**config.mk**
```make
export PLATFORM = ihp-sg13g2
export DESIGN_NAME = nibble_serial_adder_ctrl
export DESIGN_NICKNAME = d
export VERILOG_FILES = /design/src/rtl/nibble_serial_adder_ctrl.sv
export SDC_FILE = /design/constraint.sdc
export NUM_CORES = 1
export LEC_CHECK = 0
export BUFFER_PORTS_ARGS = -buffer_cell sg13g2_buf_2
export CAP_MARGIN = 30
export CORE_ASPECT_RATIO = 1.5
export CORE_MARGIN = 20
export CORE_UTILIZATION = 30
export DETAILED_ROUTE_END_ITERATION = 10
export PLACE_DENSITY = 0.56
export SYNTH_ARGS = -nofsm -noshare
export SYNTH_HDL_FRONTEND = slang
export SYNTH_SLANG_ARGS = --single-unit
```
**constraint.sdc**
```tcl
create_clock -name clk -period 1.9 [get_ports clk]
set_input_delay 0.57 -clock clk [delete_from_list [all_inputs] [get_ports clk]]
set_output_delay 0.57 -clock clk [all_outputs]
set_load 0.1 [all_outputs]
```
**src/rtl/nibble_serial_adder_ctrl.sv**
```systemverilog
// Multi-cycle add/subtract: one 4-bit carry-lookahead stage is reused over the operand, LSB nibble first.
// Result is valid NIB cycles after start is accepted. start is ignored while busy.
module nibble_serial_adder_ctrl #(
  parameter int WIDTH = 32
) (
  input  logic             clk,
  input  logic             rst,
  input  logic             start,
  input  logic             sub,
  input  logic [WIDTH-1:0] a,
  input  logic [WIDTH-1:0] b,
  output logic             busy,
  output logic             done,
  output logic [WIDTH-1:0] sum,
  output logic             cout,
  output logic             ovf,
  output logic             zero
);

  localparam int NIB = WIDTH / 4;
  localparam int IW  = $clog2(NIB);

  typedef enum logic {IDLE, RUN} state_t;

  state_t           state, state_nxt;
  logic [IW-1:0]    idx;
  logic [WIDTH-1:0] a_reg, b_reg, res, res_nxt;
  logic             carry;
  logic             accept, last;
  logic [3:0]       an, bn, p, g, nsum;
  logic             c0, c1, c2, c3;

  always_ff @(posedge clk) begin
    if (rst) state <= IDLE;
    else     state <= state_nxt;
  end

  always_comb begin
    state_nxt = state;
    accept    = 1'b0;
    last      = 1'b0;
    case (state)
      IDLE: begin
        if (start) begin
          accept    = 1'b1;
          state_nxt = RUN;
        end
      end
      RUN: begin
        if (idx == IW'(NIB - 1)) begin
          last      = 1'b1;
          state_nxt = IDLE;
        end
      end
      default: state_nxt = IDLE;
    endcase
  end

  assign busy = (state == RUN);

  // Flattened lookahead: every carry is a direct function of p, g and carry.
  always_comb begin
    an = a_reg[4*idx +: 4];
    bn = b_reg[4*idx +: 4];
    p  = an ^ bn;
    g  = an & bn;
    c0 = g[0] | (p[0] & carry);
    c1 = g[1] | (p[1] & g[0]) | (p[1] & p[0] & carry);
    c2 = g[2] | (p[2] & g[1]) | (p[2] & p[1] & g[0]) | (p[2] & p[1] & p[0] & carry);
    c3 = g[3] | (p[3] & g[2]) | (p[3] & p[2] & g[1]) | (p[3] & p[2] & p[1] & g[0])
       | (p[3] & p[2] & p[1] & p[0] & carry);
    nsum = p ^ {c2, c1, c0, carry};
    res_nxt = res;
    res_nxt[4*idx +: 4] = nsum;
  end

  always_ff @(posedge clk) begin
    if (rst) begin
      a_reg <= '0;
      b_reg <= '0;
      res   <= '0;
      carry <= 1'b0;
      idx   <= '0;
      done  <= 1'b0;
      sum   <= '0;
      cout  <= 1'b0;
      ovf   <= 1'b0;
      zero  <= 1'b0;
    end else begin
      done <= 1'b0;
      if (accept) begin
        a_reg <= a;
        b_reg <= sub ? ~b : b;
        carry <= sub;
        idx   <= '0;
      end
      if (state == RUN) begin
        res   <= res_nxt;
        carry <= c3;
        idx   <= idx + IW'(1);
        if (last) begin
          idx  <= '0;
          sum  <= res_nxt;
          cout <= c3;
          ovf  <= c2 ^ c3;
          zero <= (res_nxt == '0);
          done <= 1'b1;
        end
      end
    end
  end

endmodule

```
; ---- Word level (Yosys, flattened, before mapping)
; Index checks and enable logic that the tools add are counted.
; Widths: inputs -> output; s select.
[word_totals]
input_bits = 68
out_inout_bits = 37
ff_bits = 137
elab_cells = 68
[op_classes]
n_mux = 14
bitwise_logic = 32
reduce_logical = 4
eq_ne = 1
shift = 4
n_addsub = 2
[op_table]
columns = cell, count
row1 = $shiftx 32x6->4, 2
row2 = $neg 5->34, 1
row3 = $shift 4x34->32 const A, 1
row4 = $shiftx 4x34->32, 1
row5 = $bwmux 32, 1
row6 = $logic_not 32->1, 1
row7 = $mux 32, 1
row8 = $not 32->32, 1
row9 = $and 1x1->1, 16
row10 = $or 1x1->1, 10
row11 = $mux 3, 3
row12 = $mux 1, 8
row13 = $xor 4x4->4, 2
row14 = $and 4x4->4, 1
row15 = $add 3x1->3 const B, 1
row16 = $eq 3x3->1 const B, 1
row17 = $pmux 1 s2, 1
row18 = $reduce_and 2->1, 1
row19 = $reduce_bool 2->1, 1
row20 = $reduce_or 2->1, 1
row21 = $not 1->1, 1
row22 = $xor 1x1->1, 1

; ---- Depth between registers and ports, before layout
; Gate-level depths: netlist of the first run.
[logic_depth]
ltp_word = 10
mapped_depth = 12
mapped_depth_nobuf = 9

; ---- Least setup slack after synthesis of the first run
; No wires, ideal clock.
[synth_path]
path_kind = reg2reg
startpoint = reg idx[0]
endpoint = reg zero
n_path_buf = 2
arrival_time_ns = 1.537
stages_incl_launch_ff = 12
required_time_ns = 1.772
path_slack_ns = 0.234
synth_period_minus_slack_ns = 1.666
setup_ns = 0.128
path_cell_list = dfrbpq_1 > buf_16 > buf_16 > mux2_1 > o21ai_1 > a21oi_1 > a22oi_1 > a21oi_2 > nor4_2 > xor2_1 > a22oi_1 > o21ai_1
[synth_via]
elab_chain_cells = 10
word_cells_on_any_way = 29
cone_classes = 1 x add/sub / 1 x eq/ne / 4 x shift / 3 x mux / 18 x bitwise / 2 x reduce/logical
[synth_rtl]
columns = element, line_no
row1 = from (decl), 26  ; logic [IW-1:0] idx;
row2 = from (signal assigned), 100  ; idx <= idx + IW'(1);
row3 = "$shiftx 32x6->4, on equally long branches", "63, 64"
row4 = $xor 4x4->4 or $and 4x4->4 (tied branches), "65, 66"
row5 = $and 1x1->1, 69  ; c2 = g[2] | (p[2] & g[1]) | (p[2] & p[1] & g[0]) | (p[2] & p[1] & p[0] & carry);
row6 = $or 1x1->1 or $and 1x1->1 (tied branches) (2 in series), 69
row7 = $or 1x1->1, 69
row8 = $xor 4x4->4, 72  ; nsum = p ^ {c2, c1, c0, carry};
row9 = $shiftx 4x34->32, 74  ; res_nxt[4*idx +: 4] = nsum;
row10 = $bwmux 32, 74
row11 = $logic_not 32->1, 106  ; zero <= (res_nxt == '0);
row12 = to (signal assigned), 106
row13 = to (decl), 17  ; output logic zero
; Several ways; a longest one is shown, not always the timed one.
; A chain may end at the register's enable or synchronous reset.

; ---- Final worst setup path of the first run
[layout_path]
startpoint = reg idx[2]
endpoint = reg res[10]
[layout_via]
elab_chain_cells = 9
word_cells_on_any_way = 24
cone_classes = 1 x add/sub / 4 x shift / 1 x mux / 18 x bitwise
[layout_rtl]
columns = element, line_no
row1 = "$shiftx 32x6->4, on equally long branches", "63, 64"
row2 = $xor 4x4->4 or $and 4x4->4 (tied branches), "65, 66"
row3 = $and 1x1->1, 69
row4 = $or 1x1->1 or $and 1x1->1 (tied branches) (2 in series), 69
row5 = $or 1x1->1, 69
row6 = $xor 4x4->4, 72
row7 = $shiftx 4x34->32, 74
row8 = $bwmux 32 *, 74
row9 = to (signal assigned), 98  ; res <= res_nxt;
row10 = to (decl), 27  ; logic [WIDTH-1:0] a_reg, b_reg, res, res_nxt;
; Mark *: on every way between the ends. The rest lies on a longest branch, timed or not.

==> results.cfg, run 1 <==
[timing]
setup_ws_ns = 0.1246
hold_viol_final = 0
relSlewSlack_pct = 84.44
fin_skew_ns = 0.004611
tns_ns = 0
tightest_slew_ns = 0.3903
finalCriticalPeriod_ns = 1.775
drv_fanout = 1
report.final.slew_viol_count = 0
final-setup-viol-count = 0
max_clock_freq_ghz = 0.5632
finalCritPeriodShare_pct = 93.44

[floorplanning]
die_w_um = 209.5
rows = 66
die_area_um2 = 61630
core_um2 = 42150
boundaryPins = 105
die_height_um = 294.2
initial_core_util_pct = 30.66
well_tap_count = 0

[clocking]
cts_root_buf = buf_8
cts_tree = done
cts_buffer_depth = 3
h-tree-depth = 5
cts_buffers = 49
clk_pin_slew_worst_paths_ns = 0.03
cts_sinks = 137
clk_latency_ns = 0.37

[cells_and_area]
fin_util_pct = 39.87
regArea_um2 = 6715
diodes = 0
fill_cells = 2697
synthToLayoutAreaGrowth_pct = 30.04
nNetsFinal = 1211
multiInputGateArea_um2 = 5563
drive_gt1_share_pct = 16.96

[worst_setup_path]
reg2reg_slack_ns = 0.12
max_stage_delay_ns = 0.25
cp_top_family = simple AND/OR/NAND/NOR gates
crit_type = flop to flop
r2r-start = idx[2]
end_kind = flop
ff2ff_path_depth = 11
critical-path-slowest-cell = nand4_1
cp.arrival_ns = 2.03
cp.required_ns = 2.16
cp_cell_sequence = buf_2 -> buf_1 -> o21ai_1 -> o21ai_1 -> nand4_1 -> nand2_1 -> a21oi_1 -> xnor2_1 -> buf_2 -> o21ai_1 -> and2_1
cp_common_cell = o21ai_1
worst-path-buf-inv = 3
cp_max_fo = 8
worstSetupStartpointType = flop
r2r_end = res[10]

[yosys]
syn-cell-area_um2 = 12920
yosysSeqAreaShare_pct = 51.93
syn_area_per_cell_um2 = 16.07
ys_types = 34
ys_ff_latch = 137
yosys_most_used_dff = dfrbpq_1
ys_warn_count = 1
synth_cells = 804

[drt]
wl_mm = 27.83
metal2_length_mm = 15.31
wl_metal4_um = 668
num_vias = 6027
drt-initial-drc-count = 189
dr.pass1.iters = 4
ant_nets = 0
wl_per_cell_um = 24.20
maxUsedRoutingLayer = Metal4
viasPerCell = 5.241
route.detailed.drc = 0
wl_metal3_mm = 11.85

[global_routing]
antenna_found_initial = 0
grt_pass1_vias = 6444
grt_pass1_wl_mm = 42.63
gr-total-overflow = 0
grt_max_degree = 17
grt.total_usage_pct = 6.165

[flow_run]
cap_violations = 0

[power]
ir_worst_vdd_mv = 6.253
p_leak_nw = 1663
powerDensity_nw_per_um2 = 493.3

[run_status]
violations = max-fanout violations
outcome = finished, violations left

[placed_design]
dp.final_hpwl_mm = 22.35
port_buffers = 104
place_congestion = 0.5198
dp_slack_ns = 0.07733

[min_path]
whs_endpoint = sum[5]
hold_depth = 2
worst_hold_startpoint = sum[5]
worstHoldPathType = flop to flop
power breakdown:
| group | internal [mW] | switching [mW] |
|---|---|---|
| Clock | 2.51 | 1.03 |
| Combinational | 0.279 | 0.371 |
| Sequential | 4.05 | 0.0509 |
kinds of logic (layout without fill, tap and decap cells):
family	Yosys count	in the layout	share of synthesized area, %
DFF	137	137	51.93
buffers and inverters	73	283	5.054
muxes	19	19	3.903
and+or+nand+nor	373	373	22.95
AOI/OAI and AO/OA	160	160	11.50
xor gates and xnor gates	41	41	4.605
other	1	137	0.05616
layout by cell type, fill, tap and decap left out, types with 3 or more instances in the layout:
cell	netlist	final
and2_1	15	15
dfrbpq_1	137	135
mux2_1	11	11
nand2b_1	19	19
a21oi_1	94	92
xnor2_1	7	7
nor3_1	43	43
nand3_1	12	12
a22oi_1	4	4
xor2_1	34	34
mux4_1	8	8
buf_1	51	82
o21ai_1	56	56
nand4_1	4	4
inv_1	11	19
a21oi_2	1	3
or2_1	8	8
nor2_1	120	120
a21o_1	3	3
tiehi	1	137
buf_2	3	122
nor2b_1	3	3
buf_8	2	41
nand2_1	137	137
nand2_2	3	3
buf_16	2	16
worst max path at each step:
stage,cells after the start,end,from,slack (ns)
6_report,11,res[10],idx[2],0.12
5_1_grt,11,res[29],idx[1],-0.01
4_1_cts,11,zero,idx[1],0.06
3_5_place_dp,11,zero,idx[0],0.08
3_3_place_gp,11,zero,idx[0],0.12
2_1_floorplan,11,zero,idx[0],0.23
synthesized netlist by cell type (4+ instances only):
library cell  instances  area, um^2
a21oi_1              94       852.8
a22oi_1               4       43.39
and2_1               15       136.1
buf_1                51       370.1
buf_4                 4       58.06
dfrbpq_1            137        6711
inv_1                11       59.88
mux2_1               11       199.6
mux4_1                8       304.8
nand2_1             137       994.3
nand2b_1             19       172.4
nand3_1              12       108.9
nand4_1               4       43.55
nor2_1              120       870.9
nor3_1               43       390.1
o21ai_1              56       508.0
or2_1                 8       72.58
xnor2_1               7       101.6
xor2_1               34       493.5
tightest hold or removal path: stages (launching register included):
cell and delay, ns:
dfrbpq_1 0.17, nand2_1 0.03, a21oi_1 0.05
layer usage:
layer | GRT usage, % | up-vias
Metal1 | - | 3345
Metal2 | 15.96 | 2615
Metal3 | 9.380 | 67
Metal4 | 0.1311 | 0
Metal5 | 0 | -
metrics by stage:
stage          area [um^2]  hold slack (ns)  power, mW  cells
2_1_floorplan        13910           0.2755      4.537    940
6_report             16810           0.2911      8.291   1150
3_3_place_gp         15160           0.2893      4.760   1084
3_5_place_dp         15160           0.2895      4.766   1084
4_1_cts              16710           0.2956      8.332   1142
5_1_grt              16810           0.3099      8.562   1150
timing repair:
| action | CTS | global route |
|---|---|---|
| gates resized for setup | 0 | 8 |
| setup buffers | 0 | 8 |
| hold buffers | 0 | 0 |
| setup endpoints to repair | 0 | 27 |
layout make-up:
cell class,count,area share [%]
Clock buffer,49,8.950
Clock inverter,9,0.2915
Sequential cell,137,39.95
Tie cell,137,5.916
Timing Repair Buffer,214,11.42
Inverter,11,0.3671
Multi-Input combinational cell,593,33.10
Power figures use the tool's default switching activity.
==> inputs of run 2 (changes only) <==
--- a/config.mk
+++ b/config.mk
@@ -9,9 +9,9 @@
 export CAP_MARGIN = 30
 export CORE_ASPECT_RATIO = 1.5
 export CORE_MARGIN = 20
-export CORE_UTILIZATION = 30
+export CORE_UTILIZATION = 55
 export DETAILED_ROUTE_END_ITERATION = 10
-export PLACE_DENSITY = 0.56
+export PLACE_DENSITY = 0.88
 export SYNTH_ARGS = -nofsm -noshare
 export SYNTH_HDL_FRONTEND = slang
 export SYNTH_SLANG_ARGS = --single-unit
==> run 2 against run 1 <==
Effect of this change:
- the run still ends with max-fanout violations unresolved
- first-iteration DRC count rose by 80%
- highest routed layer unchanged
- sequential cell count did not move
- clock-buffer cell count did not move
- critical path type unchanged
- worst hold slack improved by 0.0082 ns
- die area fell by 39%
==> results.cfg, run 2 (synthesis gave the netlist of run 1 again) <==
[run_status]
outcome = finished, violations left
violations = max-fanout violations

[flow_run]
cap_violations = 0

[clocking]
h-tree-depth = 5
cts_root_buf = buf_8
cts_buffer_depth = 3
clk_pin_slew_worst_paths_ns = 0.03
clk_latency_ns = 0.37
cts_buffers = 49
cts_sinks = 137
cts_tree = done

[drt]
viasPerCell = 5.681
ant_nets = 0
route.detailed.drc = 0
wl_per_cell_um = 24.48
wl_mm = 28.20
num_vias = 6545
dr.pass1.iters = 4
drt-initial-drc-count = 340

[min_path]
hold_depth = 2
worstHoldPathType = flop to flop
worst_hold_startpoint = sum[11]

[power]
pwr-share-clk_pct = 42.8
seqPwrFrac_pct = 49.2
power_mw = 8.346
pwr-share-comb_pct = 8.0
p_leak_nw = 484.8
internal_power_mw = 6.835
power.share.switching_pct = 18.10
power.switching_mw = 1.511
ir_worst_vdd_mv = 9.151
powerDensity_nw_per_um2 = 496.9

[floorplanning]
die_area_um2 = 37610
well_tap_count = 0
die_w_um = 165.2
boundaryPins = 105
core_um2 = 22640
initial_core_util_pct = 57.08
die_height_um = 227.7
rows = 48

[cells_and_area]
final_cell_area_um2 = 16800
fin_util_pct = 74.18
synthToLayoutAreaGrowth_pct = 29.97
drive_gt1_share_pct = 16.67
nNetsFinal = 1213
final_cell_mix = tiehi, nand2_1, dfrbpq_1, buf_2, nor2_1
final_common_cell = tiehi
diodes = 0
finalNonFillerCells = 1152

[timing]
drv_fanout = 1
report.final.slew_viol_count = 0
max_clock_freq_ghz = 0.5474
finalCriticalPeriod_ns = 1.827
hold_viol_final = 0
fin_skew_ns = 0.006935
finalCritPeriodShare_pct = 96.14
relSlewSlack_pct = 84.26
final-setup-viol-count = 0
tightest_slew_ns = 0.3947

[worst_setup_path]
ff2ff_path_depth = 13
crit_start = idx[1]
cp_max_fo = 8
cp.required_ns = 2.16
end_kind = flop
crit_type = flop to flop
cp.arrival_ns = 2.08
r2r-start = idx[1]
worstSetupStartpointType = flop

[placed_design]
dp_cells = 1080
place_area_um2 = 15080
port_buffers = 104
place_congestion = 0.5309
dp.final_hpwl_mm = 20.62

[global_routing]
antenna_found_initial = 0
grt_pass1_wl_mm = 42.72
gr-total-overflow = 0
grt_max_degree = 17
grt_pass1_vias = 6436
grt.total_usage_pct = 10.05
## run 2: cell count changes in the layout (fill, tap and decap cells not counted), sizes merged
cell | previous run | this run
buf | 263 | 265
## run 2: layer usage
metal	routed length, um	share of wire [%]	vias up	global-route usage, %
Metal1	-	-	3347	-
Metal2	15430	55	2925	26.99
Metal3	10580	38	273	13.53
Metal4	2187	7.8	0	1.164
Metal5	0	0	-	0
## run 2: critical path, stage by stage (launching register included)
cell      delay, ns
dfrbpq_2       0.23
buf_2          0.14
nand2b_1       0.06
o21ai_1        0.05
a221oi_1       0.21
nand4_1        0.23
buf_1          0.12
a21oi_2        0.08
nor4_2         0.06
buf_2          0.10
xor2_1         0.13
buf_2          0.12
o21ai_1        0.09
and2_1         0.11
## run 2: power by group through the flow
stage / combinational, mW / clock (mW) / sequential, mW
after detailed placement: 0.608 / 0 / 4.13
after global placement: 0.590 / 0 / 4.13
after CTS: 0.625 / 3.59 / 4.10
final: 0.670 / 3.57 / 4.10
after floorplan: 0.428 / 0 / 4.11
after global routing: 0.736 / 3.74 / 4.11
## run 2: worst paths after layout
kind	end	slack, ns
setup reg to reg	res[23]	0.07
setup / recovery	res[23]	0.07
hold / removal	sum[11]	0.30
hold reg to reg	sum[11]	0.30
## run 2: repair_timing
| action | in CTS | in global routing |
|---|---|---|
| resized for setup | 0 | 12 |
| pin swaps | 3 | 11 |
| hold buffers | 0 | 0 |
| setup buffers | 2 | 13 |
| endpoints found under the setup margin | 10 | 24 |
## run 2: final cells by class
class / instances / area (um^2)
sequential: 137 / 6715
fill: 966 / 5846
multi-input combinational: 593 / 5561
timing repair buffer: 216 / 1909
clock buffer: 49 / 1504
tie: 137 / 994.3
inverter: 11 / 65.32
clock inverter: 9 / 48.99
## run 2: per-stage QoR
| step | hold WS, ns | TNS, ns | worst slack, ns |
|---|---|---|---|
| final | 0.2993 | 0 | 0.07332 |
| after global routing | 0.3149 | -0.4609 | -0.08570 |
| after CTS | 0.3000 | 0 | 0.03105 |
| after detailed placement | 0.2900 | -0.003584 | -0.003584 |
| after global placement | 0.2876 | 0 | 0.1001 |
| after floorplan | 0.2755 | 0 | 0.2344 |
==> inputs of run 3 (changes only) <==
--- a/config.mk
+++ b/config.mk
@@ -5,6 +5,7 @@
 export SDC_FILE = /design/constraint.sdc
 export NUM_CORES = 1
 export LEC_CHECK = 0
+export ABC_AREA = 1
 export BUFFER_PORTS_ARGS = -buffer_cell sg13g2_buf_2
 export CAP_MARGIN = 30
 export CORE_ASPECT_RATIO = 1.5
==> run 3 against run 2 <==
Effect of this change:
- the flow finishes with violations (max-fanout violations, negative setup slack)
- combinational power is 32% higher
- maximum frequency decreased by 14%
- die area shrank 0.69%
- register-to-register slack got worse by 0.30 ns
- final cell count grew 10%
- synthesized cell count grew 3.2%
- worst setup slack worse by 0.30 ns
- via count increased by 13%
- utilization increased by 4.4 points
- clock skew grew 0.0041 ns
- critical path type unchanged
==> results.cfg, run 3 <==
[timing]
finalCriticalPeriod_ns = 2.125
hold-worst-slack_ns = 0.2846
setup_ws_ns = -0.2254
hold_viol_final = 0
rsz0062_at_grt = true
tns_ns = -2.275
final-setup-viol-count = 27
drv_fanout = 1
fin_skew_ns = 0.01107
relSlewSlack_pct = 89.81
report.final.slew_viol_count = 0
finalCritPeriodShare_pct = 111.9
tightest_slew_ns = 0.2555
max_clock_freq_ghz = 0.4705

[drt]
wl_per_cell_um = 24.82
route.detailed.drc = 0
drt-initial-drc-count = 645
num_vias = 7409
ant_nets = 0
dr.pass1.iters = 5
viasPerCell = 5.829
wl_mm = 31.54

[yosys]
yosys_most_used_dff = dfrbpq_1
synthSimpleGateAreaFrac_pct = 16.81
synth_cells = 830
syn-cell-area_um2 = 12810
yosysSeqAreaShare_pct = 52.39
yosys-top-cells-area = dfrbpq_1, o21ai_1, a21oi_1
ys_warn_count = 1
synth-compound-area-share_pct = 19.81
synthTopCellsByCount = dfrbpq_1, o21ai_1, a21oi_1
ys_types = 30
synth-xor-area-share_pct = 3.852
synth_most_common_cell = dfrbpq_1
yosys.area.top_type = dfrbpq_1
muxShareOfSynthArea_pct = 0
ys_ff_latch = 137
syn_area_per_cell_um2 = 15.44
synth_comb_area_leader = compound AO/OA/AOI/OAI gates
synth_top_area_share_pct = 52.39

[floorplanning]
core_um2 = 22560
rows = 48
initial_core_util_pct = 56.80
die_w_um = 164.6
die_height_um = 226.9
die_area_um2 = 37360
boundaryPins = 105
well_tap_count = 0

[placed_design]
dp.final_hpwl_mm = 21.75
dp_cells = 1175
dp_slack_ns = -0.1801
port_buffers = 104
place_congestion = 0.5401

[power]
power.switching_mw = 1.635
internal_power_mw = 6.978
powerDensity_nw_per_um2 = 486.1
power_mw = 8.613
p_leak_nw = 452.8
pwr-share-clk_pct = 41.3
seqPwrFrac_pct = 48.4
power.share.switching_pct = 18.98
ir_worst_vdd_mv = 7.663
pwr-share-comb_pct = 10.3

[clocking]
clk_pin_slew_worst_paths_ns = 0.03
cts_buffer_depth = 3
cts_hold_buf = 0
cts_sinks = 137
clk_latency_ns = 0.37
cts_tree = done
cts_root_buf = buf_8
cts_buffers = 49
h-tree-depth = 5

[worst_setup_path]
cp.arrival_ns = 2.37
cp.required_ns = 2.15
end_kind = flop
worstSetupStartpointType = flop
crit_type = flop to flop
cp_max_fo = 8

[run_status]
outcome = finished, violations left
violations = max-fanout violations, negative setup slack

[global_routing]
grt.total_usage_pct = 11.16
grt_pass1_wl_mm = 47.16
gr-total-overflow = 0
grt_pass1_vias = 6994
grt_max_degree = 17
antenna_found_initial = 0

[cells_and_area]
finalNonFillerCells = 1271
synthToLayoutAreaGrowth_pct = 38.29
drive_gt1_share_pct = 23.29
final_cell_mix = buf_1, buf_2, tiehi, dfrbpq_1, o21ai_1
final_common_cell = buf_1
nNetsFinal = 1332
fill_cells = 860
diodes = 0

[flow_run]
cap_violations = 0

[min_path]
worstHoldPathType = flop to flop
## run 3: cell families after synthesis
| kind of cell | after synthesis |
|---|---|
| flops | 137 |
| other cells | 1 |
| xor+xnor | 34 |
| simple gates | 261 |
| buf+inv | 122 |
| compound gates | 275 |
## run 3: layout make-up
cell class	count	area [um^2]	area share, %
tie cells	137	994.3	5.612
flip-flops and latches	137	6715	37.90
repair buffers	302	2627	14.83
clock buffers	49	1504	8.490
clock inverters	9	48.99	0.2765
inverters	67	382.8	2.161
multi-input cells	570	5445	30.73
## run 3: metrics by stage
stage / utilization [%] / area (um^2)
after CTS: 77.43 / 17470
after global placement: 68.70 / 15500
after floorplan: - / 13800
after global routing: 78.55 / 17720
after detailed placement: 68.70 / 15500
final: 78.55 / 17720
## run 3: critical path, cell delays in order (launching register included)
cell	delay, ns
dfrbpq_2	0.19
buf_8	0.08
buf_1	0.08
nor2_2	0.07
buf_8	0.09
inv_4	0.02
nor2b_1	0.03
nor3_1	0.12
nand2_1	0.11
nand2_2	0.06
xor2_1	0.16
buf_2	0.12
o21ai_1	0.11
nand2_2	0.09
buf_8	0.09
nand3_1	0.11
nand2_2	0.08
nand2_2	0.06
nor2_2	0.06
nand2_1	0.08
nor2_2	0.07
nand3_1	0.07
nand2_1	0.04
## run 3: final timing paths
path         slack (ns)       to  cells past startpoint  startpoint
max reg2reg       -0.23     zero                     22      idx[1]
max               -0.23     zero                     22      idx[1]
min reg2reg        0.28  sum[28]                      2     sum[28]
min                0.28  sum[28]                      2     sum[28]
## run 3: what timing repair did
action | CTS | global route
pin swaps | 29 | 24
gates cloned | 0 | 0
endpoints found under the hold margin | 0 | 0
setup endpoints to repair | 25 | 49
resized for setup | 44 | 52
setup buffers | 32 | 16
## run 3: power by group through the flow
| stage | combinational [mW] | sequential [mW] | clock [mW] |
|---|---|---|---|
| 2_1_floorplan | 0.449 | 4.16 | 0 |
| 3_3_place_gp | 0.694 | 4.19 | 0 |
| 3_5_place_dp | 0.711 | 4.19 | 0 |
| 4_1_cts | 0.797 | 4.16 | 3.56 |
| 5_1_grt | 0.960 | 4.17 | 3.72 |
| 6_report | 0.886 | 4.17 | 3.56 |
## run 3: layer usage
metal	wire [um]	global-route usage, %
Metal5	15	0
Metal4	3667	1.865
Metal2	16260	29.82
Metal3	11600	14.71
